===== config.mk =====
export PLATFORM = asap7
export DESIGN_NAME = pe_seq_ctrl_flat
export DESIGN_NICKNAME = d
export VERILOG_FILES = /design/src/rtl/pe_seq_ctrl_pkg.sv /design/src/rtl/pe_seq_ctrl_if.sv /design/src/rtl/pe_seq_beat_cnt.sv /design/src/rtl/pe_seq_ctrl.sv /design/src/flat_wrapper.sv
export SDC_FILE = /design/constraint.sdc
export NUM_CORES = 1
export LEC_CHECK = 0
export ABC_CLOCK_PERIOD_IN_PS = 260
export BUFFER_PORTS_ARGS = -buffer_cell BUFx2_ASAP7_75t_R
export CAP_MARGIN = 10
export CORE_MARGIN = 1
export CORE_UTILIZATION = 45
export CORNER = TC
export CTS_CLUSTER_DIAMETER = 8
export DETAILED_ROUTE_END_ITERATION = 16
export GPL_TIMING_DRIVEN = 1
export PLACE_DENSITY_LB_ADDON = 0.1
export SLEW_MARGIN = 15
export SYNTH_ARGS = -nofsm -noshare
export SYNTH_HDL_FRONTEND = slang
export SYNTH_SLANG_ARGS = --single-unit

===== constraint.sdc =====
# times in ps, capacitances in fF
create_clock -name clk -period 260 [get_ports clk]
set_clock_uncertainty 10 [all_clocks]
set_input_delay 0 -clock clk [delete_from_list [all_inputs] [get_ports clk]]
set_output_delay 0 -clock clk [all_outputs]
set_load 2 [all_outputs]

===== src/rtl/pe_seq_ctrl_pkg.sv =====
// Shared types for the PE_POOL_top input sequencer: packet layout, PE marker
// states and the sequencer's own state encoding.
package pe_seq_ctrl_pkg;

    localparam int KERNEL_SIZE = 9;
    localparam int POOL_WIN    = 4;
    localparam int LANES       = 4;
    localparam int DATA_W      = 8;
    localparam int CNT_W       = 8;
    localparam int ADDR_W      = 4;
    localparam int CONV_W      = $clog2(POOL_WIN + 1);

    typedef enum logic [1:0] {
        INVALID  = 2'd0,
        VALID    = 2'd1,
        CNN_FIN  = 2'd2,
        POOL_FIN = 2'd3
    } PE_STATE;

    typedef struct packed {
        PE_STATE                       PE_state;
        logic [LANES-1:0][DATA_W-1:0]  A;
        logic [DATA_W-1:0]             wrb_data;
        logic [ADDR_W-1:0]             wrb_addr;
        logic [LANES-1:0]              wrb;
        logic [ADDR_W-1:0]             rdb_addr;
    } PE_IN_PACKET;

    typedef enum logic [2:0] {
        IDLE   = 3'd0,
        LOAD_W = 3'd1,
        STREAM = 3'd2,
        POOL   = 3'd3,
        DONE   = 3'd4
    } SEQ_STATE;

endpackage


===== src/rtl/pe_seq_ctrl_if.sv =====
// Bundle of configuration, weight/activation handshakes and PE packet output.
// master = fetch/config side, slave = the sequencer.
interface pe_seq_ctrl_if;
    import pe_seq_ctrl_pkg::*;

    logic                    cfg_start;
    logic [CNT_W-1:0]        cfg_num_windows;
    logic                    w_valid;
    logic                    w_ready;
    logic [DATA_W-1:0]       w_data;
    logic [LANES-1:0]        w_lane_mask;
    logic                    act_valid;
    logic                    act_ready;
    logic [LANES*DATA_W-1:0] act_data;
    PE_IN_PACKET             pe_in_pk;
    logic                    busy;
    logic                    done;

    modport master (
        output cfg_start, cfg_num_windows,
        output w_valid, w_data, w_lane_mask,
        output act_valid, act_data,
        input  w_ready, act_ready, pe_in_pk, busy, done
    );

    modport slave (
        input  cfg_start, cfg_num_windows,
        input  w_valid, w_data, w_lane_mask,
        input  act_valid, act_data,
        output w_ready, act_ready, pe_in_pk, busy, done
    );

endinterface


===== src/rtl/pe_seq_beat_cnt.sv =====
// Beat index within a kernel; shared by the weight load and the convolution stream.
module pe_seq_beat_cnt #(
    parameter int KERNEL_SIZE = 9,
    parameter int CNT_W       = 4
) (
    input  logic             clk,
    input  logic             reset,
    input  logic             clr_i,
    input  logic             inc_i,
    output logic [CNT_W-1:0] cnt_o,
    output logic             tc_o
);

    localparam logic [CNT_W-1:0] LAST = CNT_W'(KERNEL_SIZE - 1);

    logic [CNT_W-1:0] cnt_q, cnt_d;

    assign cnt_o = cnt_q;
    assign tc_o  = (cnt_q == LAST);

    always_comb begin
        cnt_d = cnt_q;
        if (clr_i) begin
            cnt_d = '0;
        end else if (inc_i) begin
            cnt_d = tc_o ? '0 : cnt_q + CNT_W'(1);
        end
    end

    always_ff @(posedge clk) begin
        if (reset) begin
            cnt_q <= '0;
        end else begin
            cnt_q <= cnt_d;
        end
    end

endmodule


===== src/rtl/pe_seq_ctrl.sv =====
// Sequencer driving PE_POOL_top: loads kernel weights, streams convolution
// windows with VALID/CNN_FIN markers and closes each pool window with POOL_FIN.
//
// state  | meaning
// IDLE   | waiting for cfg_start
// LOAD_W | accepting KERNEL_SIZE weight beats into the PE buffers
// STREAM | accepting activation beats, one convolution per KERNEL_SIZE beats
// POOL   | single POOL_FIN cycle after POOL_WIN convolutions
// DONE   | one-cycle end of job, done pulse follows
module pe_seq_ctrl
    import pe_seq_ctrl_pkg::*;
(
    input  logic          clk,
    input  logic          reset,
    pe_seq_ctrl_if.slave  bus
);

    localparam logic [CONV_W-1:0] POOL_WIN_C = CONV_W'(POOL_WIN);

    SEQ_STATE          state_q, state_d;
    logic [CONV_W-1:0] conv_cnt_q, conv_cnt_d;
    logic [CNT_W-1:0]  win_cnt_q, win_cnt_d;
    logic [CNT_W-1:0]  num_win_q, num_win_d;
    PE_IN_PACKET       pk_q, pk_d;
    logic              done_q, done_d;

    logic              beat_inc, beat_clr, beat_tc;
    logic [ADDR_W-1:0] beat_cnt;

    pe_seq_beat_cnt #(
        .KERNEL_SIZE (KERNEL_SIZE),
        .CNT_W       (ADDR_W)
    ) u_beat_cnt (
        .clk   (clk),
        .reset (reset),
        .clr_i (beat_clr),
        .inc_i (beat_inc),
        .cnt_o (beat_cnt),
        .tc_o  (beat_tc)
    );

    assign bus.w_ready   = (state_q == LOAD_W);
    assign bus.act_ready = (state_q == STREAM);
    assign bus.busy      = (state_q != IDLE);
    assign bus.pe_in_pk  = pk_q;
    assign bus.done      = done_q;

    always_comb begin
        state_d     = state_q;
        conv_cnt_d  = conv_cnt_q;
        win_cnt_d   = win_cnt_q;
        num_win_d   = num_win_q;
        pk_d        = '0;
        pk_d.PE_state = INVALID;
        done_d      = 1'b0;
        beat_inc    = 1'b0;
        beat_clr    = 1'b0;

        case (state_q)
            IDLE: begin
                beat_clr = 1'b1;
                if (bus.cfg_start) begin
                    if (bus.cfg_num_windows != '0) begin
                        num_win_d  = bus.cfg_num_windows;
                        win_cnt_d  = '0;
                        conv_cnt_d = '0;
                        state_d    = LOAD_W;
                    end else begin
                        state_d = DONE;
                    end
                end
            end
            LOAD_W: begin
                if (bus.w_valid) begin
                    pk_d.wrb_data = bus.w_data;
                    pk_d.wrb_addr = beat_cnt;
                    pk_d.wrb      = bus.w_lane_mask;
                    beat_inc      = 1'b1;
                    if (beat_tc) begin
                        state_d = STREAM;
                    end
                end
            end
            STREAM: begin
                if (bus.act_valid) begin
                    pk_d.A        = bus.act_data;
                    pk_d.rdb_addr = beat_cnt;
                    pk_d.PE_state = beat_tc ? CNN_FIN : VALID;
                    beat_inc      = 1'b1;
                    if (beat_tc) begin
                        conv_cnt_d = conv_cnt_q + CONV_W'(1);
                        if (conv_cnt_d == POOL_WIN_C) begin
                            state_d = POOL;
                        end
                    end
                end
            end
            POOL: begin
                pk_d.PE_state = POOL_FIN;
                conv_cnt_d    = '0;
                win_cnt_d     = win_cnt_q + CNT_W'(1);
                state_d       = (win_cnt_d == num_win_q) ? DONE : STREAM;
            end
            DONE: begin
                done_d   = 1'b1;
                beat_clr = 1'b1;
                state_d  = IDLE;
            end
            default: begin
                state_d = IDLE;
            end
        endcase
    end

    always_ff @(posedge clk) begin
        if (reset) begin
            state_q    <= IDLE;
            conv_cnt_q <= '0;
            win_cnt_q  <= '0;
            num_win_q  <= '0;
            pk_q       <= '0;
            done_q     <= 1'b0;
        end else begin
            state_q    <= state_d;
            conv_cnt_q <= conv_cnt_d;
            win_cnt_q  <= win_cnt_d;
            num_win_q  <= num_win_d;
            pk_q       <= pk_d;
            done_q     <= done_d;
        end
    end

endmodule


===== src/flat_wrapper.sv =====
// flat-port wrapper written by rule: the top's interface ports become plain ports
module pe_seq_ctrl_flat import pe_seq_ctrl_pkg::*;
  (clk, reset, bus_cfg_start, bus_cfg_num_windows, bus_w_valid, bus_w_data, bus_w_lane_mask, bus_act_valid, bus_act_data, bus_w_ready, bus_act_ready, bus_pe_in_pk, bus_busy, bus_done);
  pe_seq_ctrl_if bus_i ();
  input  logic clk;
  input  logic reset;
  input wire logic [$bits(bus_i.cfg_start)-1:0] bus_cfg_start;
  input wire logic [$bits(bus_i.cfg_num_windows)-1:0] bus_cfg_num_windows;
  input wire logic [$bits(bus_i.w_valid)-1:0] bus_w_valid;
  input wire logic [$bits(bus_i.w_data)-1:0] bus_w_data;
  input wire logic [$bits(bus_i.w_lane_mask)-1:0] bus_w_lane_mask;
  input wire logic [$bits(bus_i.act_valid)-1:0] bus_act_valid;
  input wire logic [$bits(bus_i.act_data)-1:0] bus_act_data;
  output wire logic [$bits(bus_i.w_ready)-1:0] bus_w_ready;
  output wire logic [$bits(bus_i.act_ready)-1:0] bus_act_ready;
  output wire logic [$bits(bus_i.pe_in_pk)-1:0] bus_pe_in_pk;
  output wire logic [$bits(bus_i.busy)-1:0] bus_busy;
  output wire logic [$bits(bus_i.done)-1:0] bus_done;
  assign bus_i.cfg_start = bus_cfg_start;
  assign bus_i.cfg_num_windows = bus_cfg_num_windows;
  assign bus_i.w_valid = bus_w_valid;
  assign bus_i.w_data = bus_w_data;
  assign bus_i.w_lane_mask = bus_w_lane_mask;
  assign bus_i.act_valid = bus_act_valid;
  assign bus_i.act_data = bus_act_data;
  assign bus_w_ready = bus_i.w_ready;
  assign bus_act_ready = bus_i.act_ready;
  assign bus_pe_in_pk = bus_i.pe_in_pk;
  assign bus_busy = bus_i.busy;
  assign bus_done = bus_i.done;
  pe_seq_ctrl u_core (.clk(clk), .reset(reset), .bus(bus_i));
endmodule

==> results of run 1 <==
-- placed cells by master (no fill, tap or decap), types with 2 or more instances in the layout --
cell      count
BUFx2       369
DFFHQNx1     81
INVx1        76
BUFx3        46
AND2x2       37
AND3x1       28
AO21x1       15
OA211x2      14
OR3x1        12
NAND2x1      11
NOR2x1        9
AOI21x1       8
OA21x2        8
BUFx6f        8
OR4x1         6
AND4x1        6
XNOR2x2       5
OAI21x1       5
INVx2         3
XOR2x2        3
INVx3         3
NAND2x2       2
NAND3x1       2
AND5x1        2
AOI211x1      2
-- final cells by class --
type,count,area (µm²)
clock inverters,4,0.335
flip-flops and latches,81,23.6
clock buffers,12,0.919
multi-input cells,184,18.7
repair buffers,413,31.5
well taps,74,2.16
fillers,416,21.0
inverters,81,3.69
-- metrics by stage --
step           worst slack [ps]  std cells
2_1_floorplan             -34.6        363
3_3_place_gp              -5.75        573
3_5_place_dp              -9.58        573
4_1_cts                   -7.83        714
5_1_grt                   -14.5        849
6_report                  -9.33        849
-- flip-flops by register name, summed over array words and instances (netlist names) --
register,flops
u_core.num_win_q,8
u_core.bus.done,1
u_core.win_cnt_q,8
u_core.conv_cnt_q,3
u_core.u_beat_cnt.cnt_o,4
u_core.bus.pe_in_pk,54
u_core.state_q,3
-- worst max-delay path, cell delays in order, from the launching register on --
cell and delay [ps]:
DFFHQNx1 74, BUFx3 26, AND4x1 37, AOI21x1 18
OR4x1 47, XNOR2x1 24, OA211x2 35
-- what timing repair did --
item | in CTS | in global routing
hold buffers | 120 | 126
hold endpoints to repair | 73 | 51
resized for setup | 7 | 6
pin swaps | 7 | 18
setup buffers | 5 | 9
setup endpoints to repair | 16 | 38
-- worst max path at each step --
stage / startpoint / end / cells past startpoint
floorplan: u_core.state_q[0]$_SDFFE_PP0P_ / u_core.u_beat_cnt.cnt_o[3]$_SDFFE_PP0P_ / 7
global placement: u_core.state_q[2]$_SDFFE_PP0P_ / u_core.conv_cnt_q[1]$_SDFFE_PP0P_ / 7
detailed placement: u_core.state_q[2]$_SDFFE_PP0P_ / u_core.u_beat_cnt.cnt_o[3]$_SDFFE_PP0P_ / 7
CTS: u_core.state_q[2]$_SDFFE_PP0P_ / u_core.u_beat_cnt.cnt_o[3]$_SDFFE_PP0P_ / 6
global route: u_core.state_q[1]$_SDFFE_PP0P_ / u_core.conv_cnt_q[1]$_SDFFE_PP0P_ / 6
finish: u_core.state_q[2]$_SDFFE_PP0P_ / u_core.u_beat_cnt.cnt_o[3]$_SDFFE_PP0P_ / 6
-- where the power goes --
group | total [mW] | switching, mW | internal [mW] | leakage (nW)
sequential | 0.437 | 0.0204 | 0.417 | 17.8
combinational | 0.410 | 0.178 | 0.231 | 61.7
clock | 0.191 | 0.135 | 0.0567 | 1.27
total | 1.04 | 0.333 | 0.705 | 80.8
-- kinds of logic after synthesis --
logic type,after synthesis,synth area share [%]
buffers and inverters,98,10.6
AND/OR/NAND/NOR,120,23.4
XOR/XNOR,9,3.09
AO/OA/AOI/OAI,55,12.9
flip-flops,81,50.1
-- metal layers --
metal  track usage (%)  part of all wire [%]  vias up
M4                2.94                   9.1       54
M3                19.5                    52      311
M6                   0                     0        0
M5                2.93                   3.7        0
M1                   -                     -     1957
M2                19.6                    36     2507
M7                   0                     0        -
==> results_dict.tcl, run 1 <==
set metrics [dict create \
    outcome "complete, but fails checks" \
    slew_headroom_pct 75.9 \
    ys_seq_area_share_pct 50.1 \
    m3_length_um 761 \
    holdCritPathClass "in -> reg" \
    wl_per_cell_um 1.74 \
    final_nets 827 \
    grt_pass1_vias 4012 \
    total_power_mw 1.04 \
    numCtsBuffers 9 \
    holdWs_ps 2.99 \
    holdPathEnd "u_core.bus.pe_in_pk[25]$_SDFF_PP0_" \
    area_growth_pct 71.5 \
    ff2ff_path_depth 6 \
    synth_flop_cell "DFFHQNx1" \
    start_kind "flip-flop" \
    rr_endpoint "u_core.u_beat_cnt.cnt_o[3]$_SDFFE_PP0P_" \
    cp_max_fo 4 \
    drt_iter0_drc 120 \
    grt_start_max_net_pins 35 \
    ys_ff_latch 81 \
    num_io_pins 115 \
    grt.total_usage_pct 9.25 \
    clk_latency_ps 66 \
    yosysTopAreaCellShare_pct 50.1 \
    vias_per_cell 5.69 \
    whs_path_depth 6 \
    clock.fmax_mhz 3710 \
    clkTransAtPathRegs_ps 44 \
    cp-end-kind "flip-flop" \
    violations "negative setup slack" \
    drc_errors 0 \
    grt-ovfl-total 0 \
    totalWireLength_um 1480 \
    reg2reg_from "u_core.state_q[2]$_SDFFE_PP0P_" \
    drive_above_1_share_pct 65.4 \
    row_count 37 \
    fin_ws_ps -9.33 \
    wl_m4_um 134 \
    synth.area.top_cells "DFFHQNx1, INVx1, AND2x2, AND3x1, OA211x2" \
    fin_area_um2 80.9 \
    rsz0062_at_grt "true" \
    synth.largest_area_cell "DFFHQNx1" \
    worstMarginPinSlew_ps 77.2 \
    peakVddDrop_mv 4.87 \
    yosysWarnings 1 \
    syn_area_um2 47.2 \
    fin_crit_sh_pct 104 \
    drt_pass1_iterations 3 \
    dp_hpwl_um 737 \
    syn-num-nets 420 \
    clock-sinks 81 \
    via_count 4829 \
    die_w_um 12.2 \
    start_util_pct 46.3 \
    cts_max_level 3 \
    final.setup.tns_ps -30.5 \
    hold_viol_final 0 \
    min_from "bus_act_data[5]" \
    diodes 0 \
    worstPathRequired_ps 320 \
    postSynthAreaPerCell_um2 0.130 \
    synth.most_common_cell "DFFHQNx1" \
    power_density_nw_per_um2 12800 \
    cts-root-buf "BUFx2" \
    yosysUniqueCellTypes 33 \
    async_flop_share_pct 0 \
    synth_cells 363 \
    synth_top_cells_by_count "DFFHQNx1, INVx1, AND2x2, AND3x1, AO21x1" \
    portBuffers 114 \
    ant_nets 0 \
    fin_util_pct 79.4 \
    p_leak_nw 80.8 \
    drt-m2-wl_um 528 \
    period_needed_ps 269 \
    grt_pass1_wl_um 1800 \
    die-area_um2 150 \
    coreArea_um2 102 \
    crit_arrival_ps 329 \
    max_cap_violations 0 \
    worstSetupPathType "reg -> reg" \
    final_max_slew_viol_count 0 \
    gp_congestion 0.528 \
    die_y_um 12.2 \
    placed_area_um2 60.1 \
    r2r_slack_ps -9 \
    setup_viol 6 \
    clock_path_buffers 2 \
    cts_tree "built" \
]
Power figures use the tool's default switching activity.
==> run 2, diff against run 1 <==
GPL_ROUTABILITY_DRIVEN = 0   (was unset)
PLACE_DENSITY = 0.85   (was unset)
PLACE_DENSITY_LB_ADDON = unset   (was 0.1)
==> run 2 against run 1 <==
Against the previous run:
- the run still ends with negative setup slack unresolved
- wire length increased by 8.7%
- first-iteration DRC count decreased by 27%
- critical path depth increased by 1
- maximum frequency increased by 0.68%
- largest power group unchanged
==> results_dict.tcl, run 2 (synthesized netlist as in run 1, its figures left out) <==
set metrics [dict create \
    whs_path_depth 6 \
    max_cap_violations 0 \
    clockPowerShare_pct 21.1 \
    ff2ff_path_depth 7 \
    cpMostUsedCell "OA21x2" \
    die_w_um 12.2 \
    final_max_slew_viol_count 0 \
    portBuffers 114 \
    min_from "bus_act_data[4]" \
    cts_tree "built" \
    start_util_pct 46.3 \
    drt_pass1_iterations 3 \
    die_y_um 12.2 \
    drt_iter0_drc 88 \
    seqPwrFrac_pct 40.8 \
    cts-root-buf "BUFx2" \
    period_needed_ps 268 \
    clk_latency_ps 68 \
    peakVddDrop_mv 5.88 \
    diodes 0 \
    mostFrequentLayoutCells "BUFx2, DFFHQNx1, INVx1, AND2x2, BUFx3" \
    setup_viol 10 \
    r2r_slack_ps -8 \
    clock_path_buffers 2 \
    totalWireLength_um 1610 \
    vias_per_cell 5.78 \
    clock-sinks 81 \
    drc_errors 0 \
    reg2reg_from "u_core.state_q[2]$_SDFFE_PP0P_" \
    grt_pass1_wl_um 1910 \
    clkTransAtPathRegs_ps 47 \
    cts_max_level 3 \
    drt-m2-wl_um 497 \
    highest-signal-layer "M5" \
    holdPathEnd "u_core.bus.pe_in_pk[24]$_SDFF_PP0_" \
    fin_crit_sh_pct 103 \
    p_leak_nw 81.9 \
    grt-ovfl-total 0 \
    switching_power_mw 0.343 \
    rr_endpoint "u_core.conv_cnt_q[1]$_SDFFE_PP0P_" \
    start_kind "flip-flop" \
    placed_area_um2 59.9 \
    outcome "complete, but fails checks" \
    final_common_cell "BUFx2" \
    dp_hpwl_um 758 \
    fin_ws_ps -7.51 \
    grt.total_usage_pct 10.0 \
    crit_arrival_ps 313 \
    worstMarginPinSlew_ps 81.0 \
    power.internal_mw 0.733 \
    wl_m4_um 158 \
    coreArea_um2 102 \
    total_power_mw 1.08 \
    rsz0062_at_grt "true" \
    p_comb_share_pct 38.1 \
    cp_max_fo 4 \
    row_count 37 \
    worstSetupPathType "reg -> reg" \
    path_cells "INVx4, OR3x2, BUFx3, OAI22x1, OR3x1, OA21x2, OA21x2" \
    cp_slowest_stage_delay_ps 74 \
    drive_above_1_share_pct 65.4 \
    slew_headroom_pct 74.7 \
    largest_reg_flops 54 \
    via_count 4946 \
    m3_length_um 877 \
    final_nets 834 \
    grt_pass1_vias 4191 \
    switching_share_pct 31.9 \
    power_density_nw_per_um2 13100 \
    grt_start_max_net_pins 35 \
    worstPathRequired_ps 305 \
    crit_slowest_cell "DFFHQNx1" \
    violations "negative setup slack" \
    num_io_pins 115 \
    wl_per_cell_um 1.88 \
    numCtsBuffers 9 \
    clock.fmax_mhz 3740 \
    fin_area_um2 81.9 \
    area_growth_pct 73.6 \
    die-area_um2 150 \
    hold_viol_final 0 \
    ant_nets 0 \
    holdCritPathClass "in -> reg" \
    cp-end-kind "flip-flop" \
]
[run 2: routing by layer]
metal | vias up | global-route usage (%)
M2 | 2554 | 19.2
M3 | 348 | 22.2
M4 | 74 | 3.50
M1 | 1970 | -
M6 | 0 | 0
M5 | 0 | 3.65
M7 | - | 0
[run 2: power groups by stage]
stage,sequential [mW],clock (mW),combinational (mW)
floorplan,0.453,0,0.202
global placement,0.454,0,0.292
detailed placement,0.455,0,0.295
CTS,0.437,0.222,0.345
global route,0.440,0.239,0.426
finish,0.439,0.227,0.410
[run 2: critical path: cells and delay by family, from the launching register on]
family	cells	cell delay (ps)
flip-flops	1	74
AND/OR/NAND/NOR	2	71
AO/OA/AOI/OAI	3	65
buffers and inverters	2	35
[run 2: layout make-up]
cell class / count / area (µm²)
fillers: 359 / 20.0
well taps: 74 / 2.16
clock inverters: 4 / 0.612
inverters: 81 / 3.66
flip-flops and latches: 81 / 23.6
multi-input cells: 184 / 18.7
repair buffers: 420 / 32.0
clock buffers: 11 / 1.17
[run 2: worst max-delay path by stage]
stage / from / to / slack (ps) / depth (start not counted)
after floorplan: u_core.state_q[0]$_SDFFE_PP0P_ / u_core.u_beat_cnt.cnt_o[3]$_SDFFE_PP0P_ / -35 / 7
after global placement: u_core.state_q[2]$_SDFFE_PP0P_ / u_core.u_beat_cnt.cnt_o[3]$_SDFFE_PP0P_ / -0.9 / 7
after detailed placement: u_core.state_q[1]$_SDFFE_PP0P_ / u_core.conv_cnt_q[1]$_SDFFE_PP0P_ / -5 / 6
after CTS: u_core.state_q[2]$_SDFFE_PP0P_ / u_core.conv_cnt_q[1]$_SDFFE_PP0P_ / -6 / 7
after global routing: u_core.state_q[2]$_SDFFE_PP0P_ / u_core.conv_cnt_q[1]$_SDFFE_PP0P_ / -12 / 7
final: u_core.state_q[2]$_SDFFE_PP0P_ / u_core.conv_cnt_q[1]$_SDFFE_PP0P_ / -8 / 7
[run 2: metrics by stage]
step | setup TNS, ps | util (%) | instances | worst slack, ps | hold WS [ps]
2_1_floorplan | -411 | - | 363 | -34.6 | -7.43
3_5_place_dp | -11.5 | 58.7 | 570 | -5.27 | 10.1
5_1_grt | -125 | 80.3 | 855 | -12.1 | 0.195
6_report | -31.8 | 80.3 | 855 | -7.51 | 2.86
3_3_place_gp | -1.21 | 58.7 | 570 | -0.870 | 9.79
4_1_cts | -12.5 | 69.5 | 710 | -5.55 | -50.1
[run 2: what timing repair did]
action | in CTS | in global routing
setup buffers | 7 | 2
endpoints found under the hold margin | 77 | 68
hold buffers | 119 | 142
endpoints found under the setup margin | 16 | 24
gates cloned | 0 | 1
pin swaps | 11 | 10
resized for setup | 2 | 10
==> run 3, diff against run 2 <==
ABC_AREA = 1   (was unset)
CORE_ASPECT_RATIO = 0.6   (was unset)
PLACE_DENSITY = 0.84   (was 0.85)
RECOVER_POWER = 50   (was unset)
==> run 3 against run 2 <==
Against the previous run:
- cell count down 1.3%
- largest power group is now combinational cells
- critical path depth up 4
- wire length up 0.93%
- clock-buffer cell count up 2
- clock power up 26%
- largest cell class unchanged
- die area up 3.8%
- sequential share of layout area down 1.6 points
- register-to-register slack worse by 30 ps
- combinational power up 49%
- the run still ends with negative setup slack unresolved
- utilization up 2.4 points
- global-route usage down 0.61 points
- area after synthesis up 3.5%
==> results_dict.tcl, run 3 <==
set metrics [dict create \
    yosysUniqueCellTypes 30 \
    die_w_um 15.4 \
    max_cap_violations 0 \
    final_common_cell "BUFx2" \
    num_io_pins 115 \
    die-area_um2 156 \
    grt_start_max_net_pins 17 \
    drt_iter0_drc 81 \
    yosysWarnings 1 \
    die_y_um 10.1 \
    power_density_nw_per_um2 15600 \
    cp_max_fo 8 \
    synth.most_common_cell "INVx1" \
    synth.largest_area_cell "DFFHQNx1" \
    largest_reg_flops 54 \
    mostFrequentLayoutCells "BUFx2, INVx1, DFFHQNx1, BUFx3, AND2x4" \
    portBuffers 114 \
    fin_crit_sh_pct 114 \
    drt_pass1_iterations 3 \
    yosysTopAreaCellShare_pct 48.4 \
    worstPathRequired_ps 301 \
    crit_arrival_ps 339 \
    diodes 0 \
    outcome "complete, but fails checks" \
    coreArea_um2 105 \
    row_count 29 \
    area_growth_pct 77.7 \
    clock_path_buffers 2 \
    worstMarginPinSlew_ps 118 \
    clock-sinks 81 \
    peakVddDrop_mv 6.25 \
    grt_pass1_vias 4401 \
    final_nets 838 \
    dp_hpwl_um 760 \
    clk_latency_ps 65 \
    worstSetupPathType "reg -> reg" \
    totalWireLength_um 1620 \
    hold_viol_final 0 \
    ys_ff_latch 81 \
    synth_cells 379 \
    syn-num-nets 436 \
    fin_util_pct 82.7 \
    violations "negative setup slack" \
    drc_errors 0 \
    wl_per_cell_um 1.92 \
    grt_pass1_wl_um 1880 \
    clkTransAtPathRegs_ps 27 \
    ff2ff_path_depth 11 \
    postSynthAreaPerCell_um2 0.129 \
    start_util_pct 46.6 \
    start_kind "flip-flop" \
    ant_nets 0 \
    fin_area_um2 86.8 \
    holdCritPathClass "in -> reg" \
    fill_cells 372 \
    drt-m2-wl_um 507 \
    cts-root-buf "BUFx4" \
    slew_headroom_pct 63.0 \
    final_max_slew_viol_count 0 \
    setup_viol 60 \
    period_needed_ps 298 \
    grt.total_usage_pct 9.40 \
    async_flop_share_pct 0 \
    cp-end-kind "flip-flop" \
    vias_per_cell 5.89 \
    ys_seq_area_share_pct 48.4 \
    wl_m4_um 146 \
    cts_tree "built" \
    drive_above_1_share_pct 68.6 \
    rsz0062_at_grt "true" \
    placed_area_um2 62.9 \
    final.setup.tns_ps -659 \
    synth_flop_cell "DFFHQNx1" \
    cts_max_level 3 \
    via_count 4967 \
    m3_length_um 864 \
    holdWs_ps 6.93 \
    clock.fmax_mhz 3360 \
    synth_top_cells_by_count "INVx1, DFFHQNx1, AND2x2, NOR2x1, OA21x2" \
    whs_path_depth 6 \
    numCtsBuffers 9 \
    syn_area_um2 48.8 \
    grt-ovfl-total 0 \
    synth.area.top_cells "DFFHQNx1, AND2x2, INVx1, AOI21x1, OA21x2" \
    p_leak_nw 95.0 \
    fin_ws_ps -37.6 \
]
## run 3: cell count changes after synthesis, sizes merged, moves of 6 or more
cell / before / now
INV: 81 / 95
NOR2: 10 / 20
BUF: 17 / 7
OR3: 13 / 7
AND2: 37 / 65
XOR2: 3 / 9
AOI21: 8 / 15
OA211: 14 / 1
AND3: 28 / 10
OA21: 8 / 17
## run 3: report_power, final
part | total (mW) | internal (mW) | switching, mW
Clock | 0.287 | 0.147 | 0.140
Combinational | 0.612 | 0.335 | 0.277
Sequential | 0.452 | 0.429 | 0.0228
## run 3: cell type report
class                   count  area (µm²)  share of cell area (%)
clock buffers              13        1.88                    2.17
clock inverters             3       0.306                   0.353
inverters                  95        4.43                    5.11
multi-input cells         196        23.5                    27.1
flip-flops and latches     81        23.6                    27.3
well taps                  58        1.69                    1.95
repair buffers            398        31.3                    36.1
## run 3: what timing repair did
item                                    in CTS  in global routing
hold endpoints to repair                    72                 47
pin swaps                                   13                 54
endpoints found under the setup margin      49                 76
setup buffers                                8                 10
cloned                                       2                  2
resized for setup                           25                 63
hold buffers                               124                 94
## run 3: routing by layer
layer,share of wire [%],vias up,GRT usage (%)
M1,-,1924,-
M2,31,2568,17.3
M3,53,364,21.0
M4,9.0,111,3.21
M5,6.3,0,4.13
M6,0,0,0
M7,0,-,0
## run 3: final timing paths
check                                                          end                              start  slack [ps]
worst max register to register      u_core.state_q[2]$_SDFFE_PP0P_   u_core.win_cnt_q[1]$_SDFFE_PP0P_         -38
worst min register to register   u_core.conv_cnt_q[2]$_SDFFE_PP0P_  u_core.conv_cnt_q[2]$_SDFFE_PP0P_          56
worst min-delay path            u_core.bus.pe_in_pk[20]$_SDFF_PP0_                    bus_act_data[0]           7
worst max-delay path                u_core.state_q[2]$_SDFFE_PP0P_   u_core.win_cnt_q[1]$_SDFFE_PP0P_         -38
## run 3: kinds of logic after synthesis
group | count (synthesis) | share of synthesized area [%]
flip-flops | 81 | 48.4
XOR/XNOR | 10 | 3.40
AO/OA/AOI/OAI | 57 | 12.6
buffers and inverters | 102 | 10.0
AND/OR/NAND/NOR | 129 | 25.6
## run 3: metrics by stage
step	setup slack (ps)	total power, mW	std cells
2_1_floorplan	-26.4	0.738	379
3_3_place_gp	-20.5	0.884	592
3_5_place_dp	-24.0	0.886	592
4_1_cts	-21.7	1.25	742
5_1_grt	-45.5	1.38	844
6_report	-37.6	1.35	844
## run 3: worst max-delay path, stage by stage (launching register included)
cell and delay (ps):
DFFHQNx1 65, NOR2x2 34, BUFx3 32, NAND3x2 16, INVx1 17, OAI21x1 19
NAND2x1 14, NOR3x1 19, NAND3x1 20, INVx2 12, NAND2x1 11, AOI21x1 12
